==> src/rtl/img_template_match.sv <==
// Streams camera pixels against a run-time loadable TW x TH template and scores each armed frame by SAD.
// Define IMG_TM_THRESH_EN to add the iTHRESH input and the registered oMATCH output.
module img_template_match #(
    parameter int TW    = 16,
    parameter int TH    = 16,
    parameter int SHIFT = 4,
    parameter int DW    = 10,
    parameter int ACC_W = 32,
    localparam int AW   = $clog2(TW * TH)
) (
    input  logic             iCLK,
    input  logic             iRST,
    input  logic             iWR_EN,
    input  logic [AW-1:0]    iWR_ADDR,
    input  logic [DW-1:0]    iWR_DATA,
    input  logic             iDVAL,
    input  logic [12:0]      iX,
    input  logic [12:0]      iY,
    input  logic [DW-1:0]    iPIX,
    input  logic             iSOF,
    input  logic             iEOF,
    input  logic             iSTART,
`ifdef IMG_TM_THRESH_EN
    input  logic [ACC_W-1:0] iTHRESH,
    output logic             oMATCH,
`endif
    output logic [DW-1:0]    oVAL,
    output logic             oVAL_DVAL,
    output logic             oIN_WIN,
    output logic [ACC_W-1:0] oSCORE,
    output logic             oDONE,
    output logic             oBUSY
);

    // state    | meaning
    // IDLE     | no measurement armed
    // WAIT_SOF | armed, waiting for the next start of frame
    // ACCUM    | summing |pixel - template| over in-window pixels
    // DRAIN    | frame ended, pixels still in the pipeline are summed
    // DONE     | publish score, pulse oDONE
    typedef enum logic [2:0] {IDLE, WAIT_SOF, ACCUM, DRAIN, DONE} tmState;

    localparam logic [13:0] TW_L  = 14'(TW);
    localparam logic [13:0] TH_L  = 14'(TH);
    localparam logic [31:0] TW_32 = 32'(TW);

    tmState           state;
    logic [1:0]       drainCnt;
    logic [ACC_W-1:0] acc;

    logic [12:0]   cx, cy;
    logic          inWin, sofAccept;
    logic          s1Val, s1Win, s1Cnt;
    logic [12:0]   s1Cx, s1Cy;
    logic [DW-1:0] s1Pix;
    logic          s2Val, s2Win, s2Cnt;
    logic [AW-1:0] s2Addr;
    logic [DW-1:0] s2Pix;
    logic          s3Cnt;
    logic [DW-1:0] s3Pix;

    logic [DW-1:0]    absDiff;
    logic [ACC_W:0]   accSum;
    logic [ACC_W-1:0] accNext;

    logic [DW-1:0] tplRam [TW*TH];

    assign cx        = iX >> SHIFT;
    assign cy        = iY >> SHIFT;
    assign inWin     = ({1'b0, cx} < TW_L) && ({1'b0, cy} < TH_L);
    assign sofAccept = iSOF && (state == WAIT_SOF || state == ACCUM);

    always_ff @(posedge iCLK) begin
        if (iWR_EN) tplRam[iWR_ADDR] <= iWR_DATA;
    end

    // sXCnt marks pixels belonging to the current measurement; an accepted SOF drops older ones in flight
    always_ff @(posedge iCLK or posedge iRST) begin
        if (iRST) begin
            s1Val     <= 1'b0;
            s1Win     <= 1'b0;
            s1Cnt     <= 1'b0;
            s1Cx      <= '0;
            s1Cy      <= '0;
            s1Pix     <= '0;
            s2Val     <= 1'b0;
            s2Win     <= 1'b0;
            s2Cnt     <= 1'b0;
            s2Addr    <= '0;
            s2Pix     <= '0;
            s3Cnt     <= 1'b0;
            s3Pix     <= '0;
            oVAL      <= '0;
            oVAL_DVAL <= 1'b0;
            oIN_WIN   <= 1'b0;
        end else begin
            s1Val     <= iDVAL;
            s1Win     <= inWin;
            s1Cnt     <= iDVAL && inWin && (state == ACCUM || sofAccept);
            s1Cx      <= cx;
            s1Cy      <= cy;
            s1Pix     <= iPIX;
            s2Val     <= s1Val;
            s2Win     <= s1Win;
            s2Cnt     <= s1Cnt && !sofAccept;
            s2Addr    <= AW'(32'(s1Cy) * TW_32 + 32'(s1Cx));
            s2Pix     <= s1Pix;
            s3Cnt     <= s2Cnt && !sofAccept;
            s3Pix     <= s2Pix;
            oVAL      <= s2Win ? tplRam[s2Addr] : '0;
            oVAL_DVAL <= s2Val;
            oIN_WIN   <= s2Win && s2Val;
        end
    end

    assign absDiff = (s3Pix >= oVAL) ? (s3Pix - oVAL) : (oVAL - s3Pix);
    assign accSum  = {1'b0, acc} + {{(ACC_W + 1 - DW){1'b0}}, absDiff};
    assign accNext = accSum[ACC_W] ? '1 : accSum[ACC_W-1:0];

    always_ff @(posedge iCLK or posedge iRST) begin
        if (iRST) begin
            state    <= IDLE;
            drainCnt <= '0;
            acc      <= '0;
            oSCORE   <= '0;
            oDONE    <= 1'b0;
            oBUSY    <= 1'b0;
`ifdef IMG_TM_THRESH_EN
            oMATCH   <= 1'b0;
`endif
        end else begin
            oDONE <= 1'b0;
            if (s3Cnt && (state == ACCUM || state == DRAIN)) acc <= accNext;
            unique case (state)
                IDLE: begin
                    if (iSTART) begin
                        state <= WAIT_SOF;
                        oBUSY <= 1'b1;
                    end
                end
                WAIT_SOF: begin
                    if (iSOF) begin
                        state <= ACCUM;
                        acc   <= '0;
                    end
                end
                ACCUM: begin
                    if (iSOF) begin
                        acc <= '0;
                    end else if (iEOF) begin
                        state    <= DRAIN;
                        drainCnt <= 2'd3;
                    end
                end
                DRAIN: begin
                    if (drainCnt == 2'd0) state <= DONE;
                    else drainCnt <= drainCnt - 2'd1;
                end
                DONE: begin
                    oSCORE <= acc;
                    oDONE  <= 1'b1;
                    oBUSY  <= 1'b0;
                    state  <= IDLE;
`ifdef IMG_TM_THRESH_EN
                    oMATCH <= (acc <= iTHRESH);
`endif
                end
                default: begin
                    state <= IDLE;
                    oBUSY <= 1'b0;
                end
            endcase
        end
    end

endmodule

==> config.mk <==
export PLATFORM = ihp-sg13g2
export DESIGN_NAME = img_template_match
export DESIGN_NICKNAME = d
export VERILOG_FILES = /design/src/rtl/img_template_match.sv
export SDC_FILE = /design/constraint.sdc
export NUM_CORES = 2
export LEC_CHECK = 0
export BUFFER_PORTS_ARGS = -buffer_cell sg13g2_buf_2
export CAP_MARGIN = 20
export CORE_ASPECT_RATIO = 0.6
export CORE_MARGIN = 20
export CORE_UTILIZATION = 56
export DETAILED_ROUTE_END_ITERATION = 8
export PLACE_DENSITY = 0.83
export SYNTH_ARGS = -nofsm -noshare
export SYNTH_HDL_FRONTEND = slang
export SYNTH_SLANG_ARGS = --single-unit
==> constraint.sdc <==
create_clock -name iCLK -period 2.79 [get_ports iCLK]
set_input_delay 0.4185 -clock iCLK [delete_from_list [all_inputs] [get_ports iCLK]]
set_output_delay 0.4185 -clock iCLK [all_outputs]
set_load 0.05 [all_outputs]
# Word level (Yosys, flattened, before mapping)
# Memory sizes are Yosys's and may differ from the RTL's.
# Cells that the tools add are included.
# W data, S select, Z words.
[totals]
memories = 1
ram_bits = 2560
reg_bits = 140
inputBits = 61
elab_cells = 83
[op_classes]
n_addsub = 5
bitwise = 1
n_eq_ne = 10
muxes = 21
n_lt_le_gt_ge = 3
n_reduce_logical = 20
[mem_list]
columns = ["memory", "words", "word_bits", "read_ports", "rd_ports_with_merged_regs", "wr", "line", "text"]
rows = [
  ["tplRam", 256, 10, 1, 0, 1, "66", "logic [DW-1:0] tplRam [TW*TH];"],
]
[op_table]
columns = ["operator", "n"]
rows = [
  ["$mux W32", 4],
  ["$add A32 B10 Y33", 1],
  ["$mux W10", 2],
  ["$sub A10 B10 Y10", 2],
  ["$lt A9 B5 Y1 const B", 2],
  ["$mux W3", 5],
  ["$pmux W3 S4", 1],
  ["$ge A10 B10 Y1", 1],
  ["$ne A2 B2 Y1 const B", 5],
  ["$add A8 B8 Y8", 1],
  ["$logic_and A1 B1 Y1", 8],
  ["$eq A3 B2 Y1 const B", 2],
  ["$mux W2", 3],
  ["$reduce_and A5 Y1", 1],
  ["$mux W1", 4],
  ["$pmux W2 S2", 1],
  ["$reduce_and A4 Y1", 1],
  ["$eq A3 B1 Y1 const B", 1],
  ["$eq A3 B3 Y1 const B", 1],
  ["$logic_not A3 Y1", 1],
  ["$logic_or A1 B1 Y1", 3],
  ["$reduce_or A3 Y1", 1],
  ["$logic_not A2 Y1", 1],
  ["$ne A2 B1 Y1 const B", 1],
  ["7 further kinds", 7],
]

# Logic depth before layout (Yosys ltp)
[logic_depth]
word_depth = 7
ltp_mapped = 25
mapped_depth_nobuf = 13

# Least setup slack after synthesis
# Ideal clock, no wire load.
[synth_path]
kind = "register -> register"
from = "reg oVAL[6]"
to = "reg acc[24]"
arrival_time_ns = 2.683
path_stages_with_launch = 24
path_buffers = 10
setup_slack_ns = -0.025
required_ns = 2.658
cell_sequence = "dfrbpq_1 > buf_2 > nor2b_2 > buf_8 > o21ai_1 > buf_4 > and4_1 > buf_8 > nand3_1 > buf_4 > a221oi_1 > xnor2_1 > a221oi_1 > buf_4 > a22oi_1 > buf_4 > a21oi_2 > or4_1 > buf_4 > buf_16 > and3_1 > buf_1 > o21ai_1 > nand4_1"
[synth_via]
elab_chain_len = 7
[synth_rtl]
columns = ["item", "line", "text"]
rows = [
  ["start, declared", "27", "output logic [DW-1:0] oVAL,"],
  ["start signal, assigned", "110", "oVAL <= s2Win ? tplRam[s2Addr] : '0;"],
  ["$sub A10 B10 Y10 / $ge A10 B10 Y1 (equally long branches)", "116", "assign absDiff = (s3Pix >= oVAL) ? (s3Pix - oVAL) : (oVAL - s3Pix);"],
  ["$mux W10 *", "116", ""],
  ["$add A32 B10 Y33 *", "117", "assign accSum = {1'b0, acc} + {{(ACC_W + 1 - DW){1'b0}}, absDiff};"],
  ["$mux W32 *", "118", "assign accNext = accSum[ACC_W] ? '1 : accSum[ACC_W-1:0];"],
  ["$mux W32 *", "133", "if (s3Cnt && (state == ACCUM || state == DRAIN)) acc <= accNext;"],
  ["$mux W32", "142, 148", ""],
  ["$mux W32 *", "-", ""],
  ["end signal, assigned", "133", ""],
  ["end, declared", "49", "logic [ACC_W-1:0] acc;"],
]
# Every way passes the cells marked *; elsewhere a longest branch is shown, timed or not.
# A chain may end at the register's enable or synchronous reset.

# Final worst setup path
[layout_path]
from = "reg oVAL[4]"
to = "reg acc[7]"
# The elaborated chain is that of the path after synthesis.

==> flow_summary.html <==
<table>
<tr><th>Metric</th><th>Value</th></tr>
<tr><th colspan="2">Run status</th></tr>
<tr><td>Outcome</td><td>complete, but fails checks</td></tr>
<tr><td>Violations in the final reports</td><td>fanout limit, setup timing</td></tr>
<tr><th colspan="2">Routing</th></tr>
<tr><td>ANT nets after route</td><td>0</td></tr>
<tr><td>Routed wl Metal4</td><td>about 13000 um</td></tr>
<tr><td>DR pass1 iterations</td><td>5</td></tr>
<tr><td>Number of vias after detailed routing</td><td>76830</td></tr>
<tr><td>DRT Metal2 WL</td><td>about 230000 um</td></tr>
<tr><td>Total wirelength of the detailed-routed design</td><td>about 490000 um</td></tr>
<tr><td>Detail-routed net length per standard cell</td><td>41.85 um</td></tr>
<tr><td>Initial detailed-routing violation count</td><td>4263</td></tr>
<tr><td>Number of vias per cell</td><td>~6.5</td></tr>
<tr><td>Number of DRC violations after detailed routing</td><td>0</td></tr>
<tr><td>Detail Route Metal3 WL</td><td>245600 um</td></tr>
<tr><th colspan="2">Placement</th></tr>
<tr><td>Input/output buffers</td><td>slightly below 100</td></tr>
<tr><td>Placer Congestion</td><td>0.4919</td></tr>
<tr><td>Half-perimeter wire length of the detailed placement result</td><td>368600 um</td></tr>
<tr><th colspan="2">Critical path</th></tr>
<tr><td>CP max FO</td><td>6</td></tr>
<tr><td>Worst setup path category</td><td>register to register</td></tr>
<tr><td>Worst Path Required</td><td>a little over 3 ns</td></tr>
<tr><td>Nature of the critical path startpoint</td><td>register</td></tr>
<tr><td>WP buf/inv</td><td>7</td></tr>
<tr><td>Largest delay contributor family on the critical path</td><td>simple AND/OR/NAND/NOR gates</td></tr>
<tr><td>Critical Path Slowest Stage Cell</td><td>sg13g2_xor2_1</td></tr>
<tr><td>Dominant cell type by count on the critical path</td><td>sg13g2_buf_1</td></tr>
<tr><td>CP Data Arrival Time</td><td>3.29 ns</td></tr>
<tr><td>Kind of end point of the critical path</td><td>register</td></tr>
<tr><td>Largest stage delay, worst path</td><td>~0.26 ns</td></tr>
<tr><td>Series of cell instances along the critical path</td><td>xor2_1 -&gt; nor2_2 -&gt; nand4_1 -&gt; buf_2 -&gt; buf_2 -&gt; buf_1 -&gt; nand3_1 -&gt; a22oi_1 -&gt; xnor2_1 -&gt; xor2_1 -&gt; nand4_1 -&gt; a21oi_2 -&gt; buf_1 -&gt; nor4_2 -&gt; buf_8 -&gt; nor3_2 -&gt; buf_8 -&gt; buf_1 -&gt; nor3_1 -&gt; nor3_1</td></tr>
<tr><th colspan="2">Layout</th></tr>
<tr><td>Fill cell instance count of the final layout</td><td>15560</td></tr>
<tr><td>Final nets</td><td>11820</td></tr>
<tr><td>Growth of design area from synthesis to finish</td><td>20.40%</td></tr>
<tr><td>Share of post-route cells with drive strength above 1</td><td>0.09028</td></tr>
<tr><th colspan="2">Clock network</th></tr>
<tr><td>Buffer cell driving the clock tree root</td><td>sg13g2_buf_16</td></tr>
<tr><td>Sinks on the clock net</td><td>2700</td></tr>
<tr><td>Maximum buffer depth of the clock tree</td><td>4</td></tr>
<tr><td>Clock buffer count from CTS</td><td>roughly 410</td></tr>
<tr><td>Clock transition at the register clock pins on the worst setup and hold paths after CTS</td><td>roughly 0.03 ns</td></tr>
<tr><td>CTS tree</td><td>built</td></tr>
<tr><td>H-tree level count</td><td>6</td></tr>
<tr><td>Clock insertion delay at the later pin of the skew report</td><td>0.45 ns</td></tr>
<tr><th colspan="2">STA</th></tr>
<tr><td>Final Hold Vio Count</td><td>0</td></tr>
<tr><td>Final setup vio count</td><td>31</td></tr>
<tr><td>Final Cycle Share</td><td>1.075</td></tr>
<tr><td>Maximum frequency from static timing analysis</td><td>between 300 and 400 MHz</td></tr>
<tr><td>Count of pins over their slew limit</td><td>0</td></tr>
<tr><td>Worst hold margin</td><td>0.1907 ns</td></tr>
<tr><td>Min Clock Period, post-route</td><td>3.000 ns</td></tr>
<tr><td>Fin Clk Skew</td><td>0.01724 ns</td></tr>
<tr><td>Minimum setup slack in the final design</td><td>-0.2099 ns</td></tr>
<tr><td>Setup repair after global routing missed its margin</td><td>yes</td></tr>
<tr><td>Least-Margin Pin Slew</td><td>0.7682 ns</td></tr>
<tr><td>Pins over their fanout limit</td><td>1</td></tr>
<tr><td>Max-slew headroom at the worst pin</td><td>0.6936</td></tr>
<tr><th colspan="2">Die</th></tr>
<tr><td>Starting density of the core</td><td>0.5634</td></tr>
<tr><td>Die area</td><td>461300 um2</td></tr>
<tr><td># Taps</td><td>0</td></tr>
<tr><td>Die height</td><td>roughly 530 um</td></tr>
<tr><td>Width of the die</td><td>863.6 um</td></tr>
<tr><td>Floorplan Core Area</td><td>404500 um2</td></tr>
<tr><td>Number of ports placed on the die boundary</td><td>107</td></tr>
<tr><td>Number of cell rows</td><td>130</td></tr>
<tr><th colspan="2">Global route</th></tr>
<tr><td>Global-route wire length before repair</td><td>710400 um</td></tr>
<tr><td>Global-route usage over all layers</td><td>0.1320</td></tr>
<tr><td>Final global-route overflow total</td><td>0</td></tr>
<tr><td>Vias in the first global route</td><td>83290</td></tr>
<tr><td>Antenna violations before repair</td><td>10</td></tr>
<tr><td>Maximum number of pins on one net before global-route repair</td><td>9</td></tr>
<tr><th colspan="2">Power and ir drop</th></tr>
<tr><td>Leakage power of the design</td><td>between 10000 and 15000 nW</td></tr>
<tr><td>Worst-case vdd ir drop</td><td>~6800 uV</td></tr>
<tr><td>Power density cells</td><td>355.4 nW/um2</td></tr>
<tr><td>Power, Total</td><td>97.53 mW</td></tr>
<tr><th colspan="2">Logic synthesis</th></tr>
<tr><td>Xor-xnor portion of the synthesized cell area</td><td>0.002038</td></tr>
<tr><td>Synthesized instance count</td><td>around 8000</td></tr>
<tr><td>Per-instance average area after synthesis</td><td>27.82 um2</td></tr>
<tr><td>Area fraction in compound gates after synthesis</td><td>0.009814</td></tr>
<tr><td>Seq/Total Area, Yosys</td><td>0.5804</td></tr>
<tr><td>Primary FF master, synth</td><td>sg13g2_dfrbpq_1</td></tr>
<tr><td>Area of the mapped netlist</td><td>about 230000 um2</td></tr>
<tr><td>Flip-flop and latch count after synthesis</td><td>2700</td></tr>
<tr><td>Unique masters post-synth</td><td>37</td></tr>
<tr><td>Post-synthesis share of cell area spent on and, or, nand and nor gates</td><td>0.02873</td></tr>
<tr><td>Total number of yosys warnings</td><td>1</td></tr>
<tr><td>Dominant combinational cell family by area after synthesis</td><td>multiplexers</td></tr>
<tr><td>Mux cell area share after synthesis</td><td>0.3445</td></tr>
<tr><th colspan="2">Run</th></tr>
<tr><td>Total of max-cap violations</td><td>0</td></tr>
<tr><th colspan="2">Worst hold path</th></tr>
<tr><td>Type of the most critical hold path</td><td>register to register</td></tr>
</table>
## cell type report
class | instances | area [um2] | share of cell area
Multi-Input combinational cell | 4462 | 88060 | 0.3209
Clock buffer | 457 | 20730 | 0.07554
Timing Repair Buffer | 1589 | 14480 | 0.05275
Sequential cell | 2700 | 132300 | 0.4821
Inverter | 39 | 217.7 | 0.0007934
Tie cell | 2560 | 18580 | 0.06770
Clock inverter | 1 | 10.89 | 0.00003967
Antenna cell | 10 | 54.43 | 0.0001984
## final timing paths
| path | to | slack, ns | startpoint | depth (start not counted) |
|---|---|---|---|---|
| setup / recovery | acc[7]$_DFF_PP0_ | -0.21 | oVAL[4]$_DFF_PP0_ | 20 |
| hold / removal | s2Pix[2]$_DFF_PP0_ | 0.19 | s1Pix[2]$_DFF_PP0_ | 0 |
| setup reg to reg | acc[7]$_DFF_PP0_ | -0.21 | oVAL[4]$_DFF_PP0_ | 20 |
| hold reg to reg | s2Pix[2]$_DFF_PP0_ | 0.19 | s1Pix[2]$_DFF_PP0_ | 0 |
| max in group asynchronous | s1Cx[2]$_DFF_PP0_ | 1.72 | iRST | 5 |
| min in group asynchronous | oIN_WIN$_DFF_PP0_ | 0.42 | iRST | 3 |
## Yosys cell counts, types with 18 or more instances
cell type	instances	share of area
sg13g2_a21oi_1	84	0.0033
sg13g2_and2_1	50	0.0020
sg13g2_buf_1	931	0.030
sg13g2_buf_2	28	0.0011
sg13g2_dfrbpq_1	2700	0.58
sg13g2_inv_1	39	0.00093
sg13g2_mux2_1	2622	0.21
sg13g2_mux4_1	812	0.14
sg13g2_nand2_1	165	0.0053
sg13g2_nand2b_1	41	0.0016
sg13g2_nand3_1	44	0.0018
sg13g2_nand4_1	46	0.0022
sg13g2_nor2_1	259	0.0082
sg13g2_nor2b_1	41	0.0016
sg13g2_nor3_1	48	0.0019
sg13g2_nor4_1	24	0.0011
sg13g2_o21ai_1	101	0.0040
sg13g2_xnor2_1	18	0.0011
## placed cells by master, fill, tap and decap left out, types with 44 or more instances in the layout
| cell | count |
|---|---|
| sg13g2_a21oi_1 | 77 |
| sg13g2_and2_1 | 48 |
| sg13g2_buf_1 | 1030 |
| sg13g2_buf_16 | 461 |
| sg13g2_buf_2 | 369 |
| sg13g2_buf_4 | 81 |
| sg13g2_buf_8 | 80 |
| sg13g2_dfrbpq_1 | 2688 |
| sg13g2_mux2_1 | 2621 |
| sg13g2_mux4_1 | 812 |
| sg13g2_nand2_1 | 162 |
| sg13g2_nand3_1 | 44 |
| sg13g2_nand4_1 | 46 |
| sg13g2_nor2_1 | 257 |
| sg13g2_o21ai_1 | 101 |
| sg13g2_tiehi | 2560 |
## cells by family (layout without fill, tap and decap cells)
logic type,Yosys count,count (layout)
buffers and inverters,1029,2086
xor gates and xnor gates,32,32
DFF,2700,2700
and+or+nand+nor,769,769
other,1,2570
muxes,3434,3434
AOI/OAI and AO/OA,227,227
## power breakdown
group | switching (mW) | internal, mW | total [mW]
clock | 12.1 | 23.8 | 35.9
sequential | 0.753 | 55.0 | 55.7
combinational | 2.92 | 2.99 | 5.91
total | 15.8 | 81.7 | 97.5
## sequential cells by signal, summed over array words and instances (netlist names), 2 cells and up
name	cells
acc	32
drainCnt	2
oSCORE	32
oVAL	10
s1Cx	8
s1Cy	4
s1Pix	10
s2Addr	8
s2Pix	10
s3Pix	10
state	3
tplRam	2560
## per-stage QoR
step	TNS [ns]	instances	cell area (um2)	worst slack, ns	util
after floorplan	0	10750	246500	0.0007159	-
after global placement	-0.4460	11240	251900	-0.05707	0.6228
after detailed placement	-4.263	11240	251900	-0.2498	0.6228
after CTS	0	11770	273500	0.0002169	0.6761
after global routing	-12.57	11820	274400	-0.5156	0.6784
final	-4.294	11820	274400	-0.2099	0.6784
## layer usage
layer / GRT usage / part of all wire / up-vias
Metal5: 0.0006815 / 0.0024 / -
Metal4: 0.003314 / 0.027 / 57
Metal3: 0.2437 / 0.50 / 1794
Metal2: 0.2829 / 0.47 / 37310
Metal1: - / - / 37670
## what timing repair did
| item | in CTS | in global routing |
|---|---|---|
| setup buffers | 46 | 47 |
| endpoints found under the setup margin | 32 | 34 |
| hold endpoints to repair | 24 | 0 |
| pin swaps | 27 | 58 |
| resized for setup | 19 | 79 |
| hold buffers | 25 | 0 |
| gates cloned | 0 | 0 |
Power figures use the tool's default switching activity.
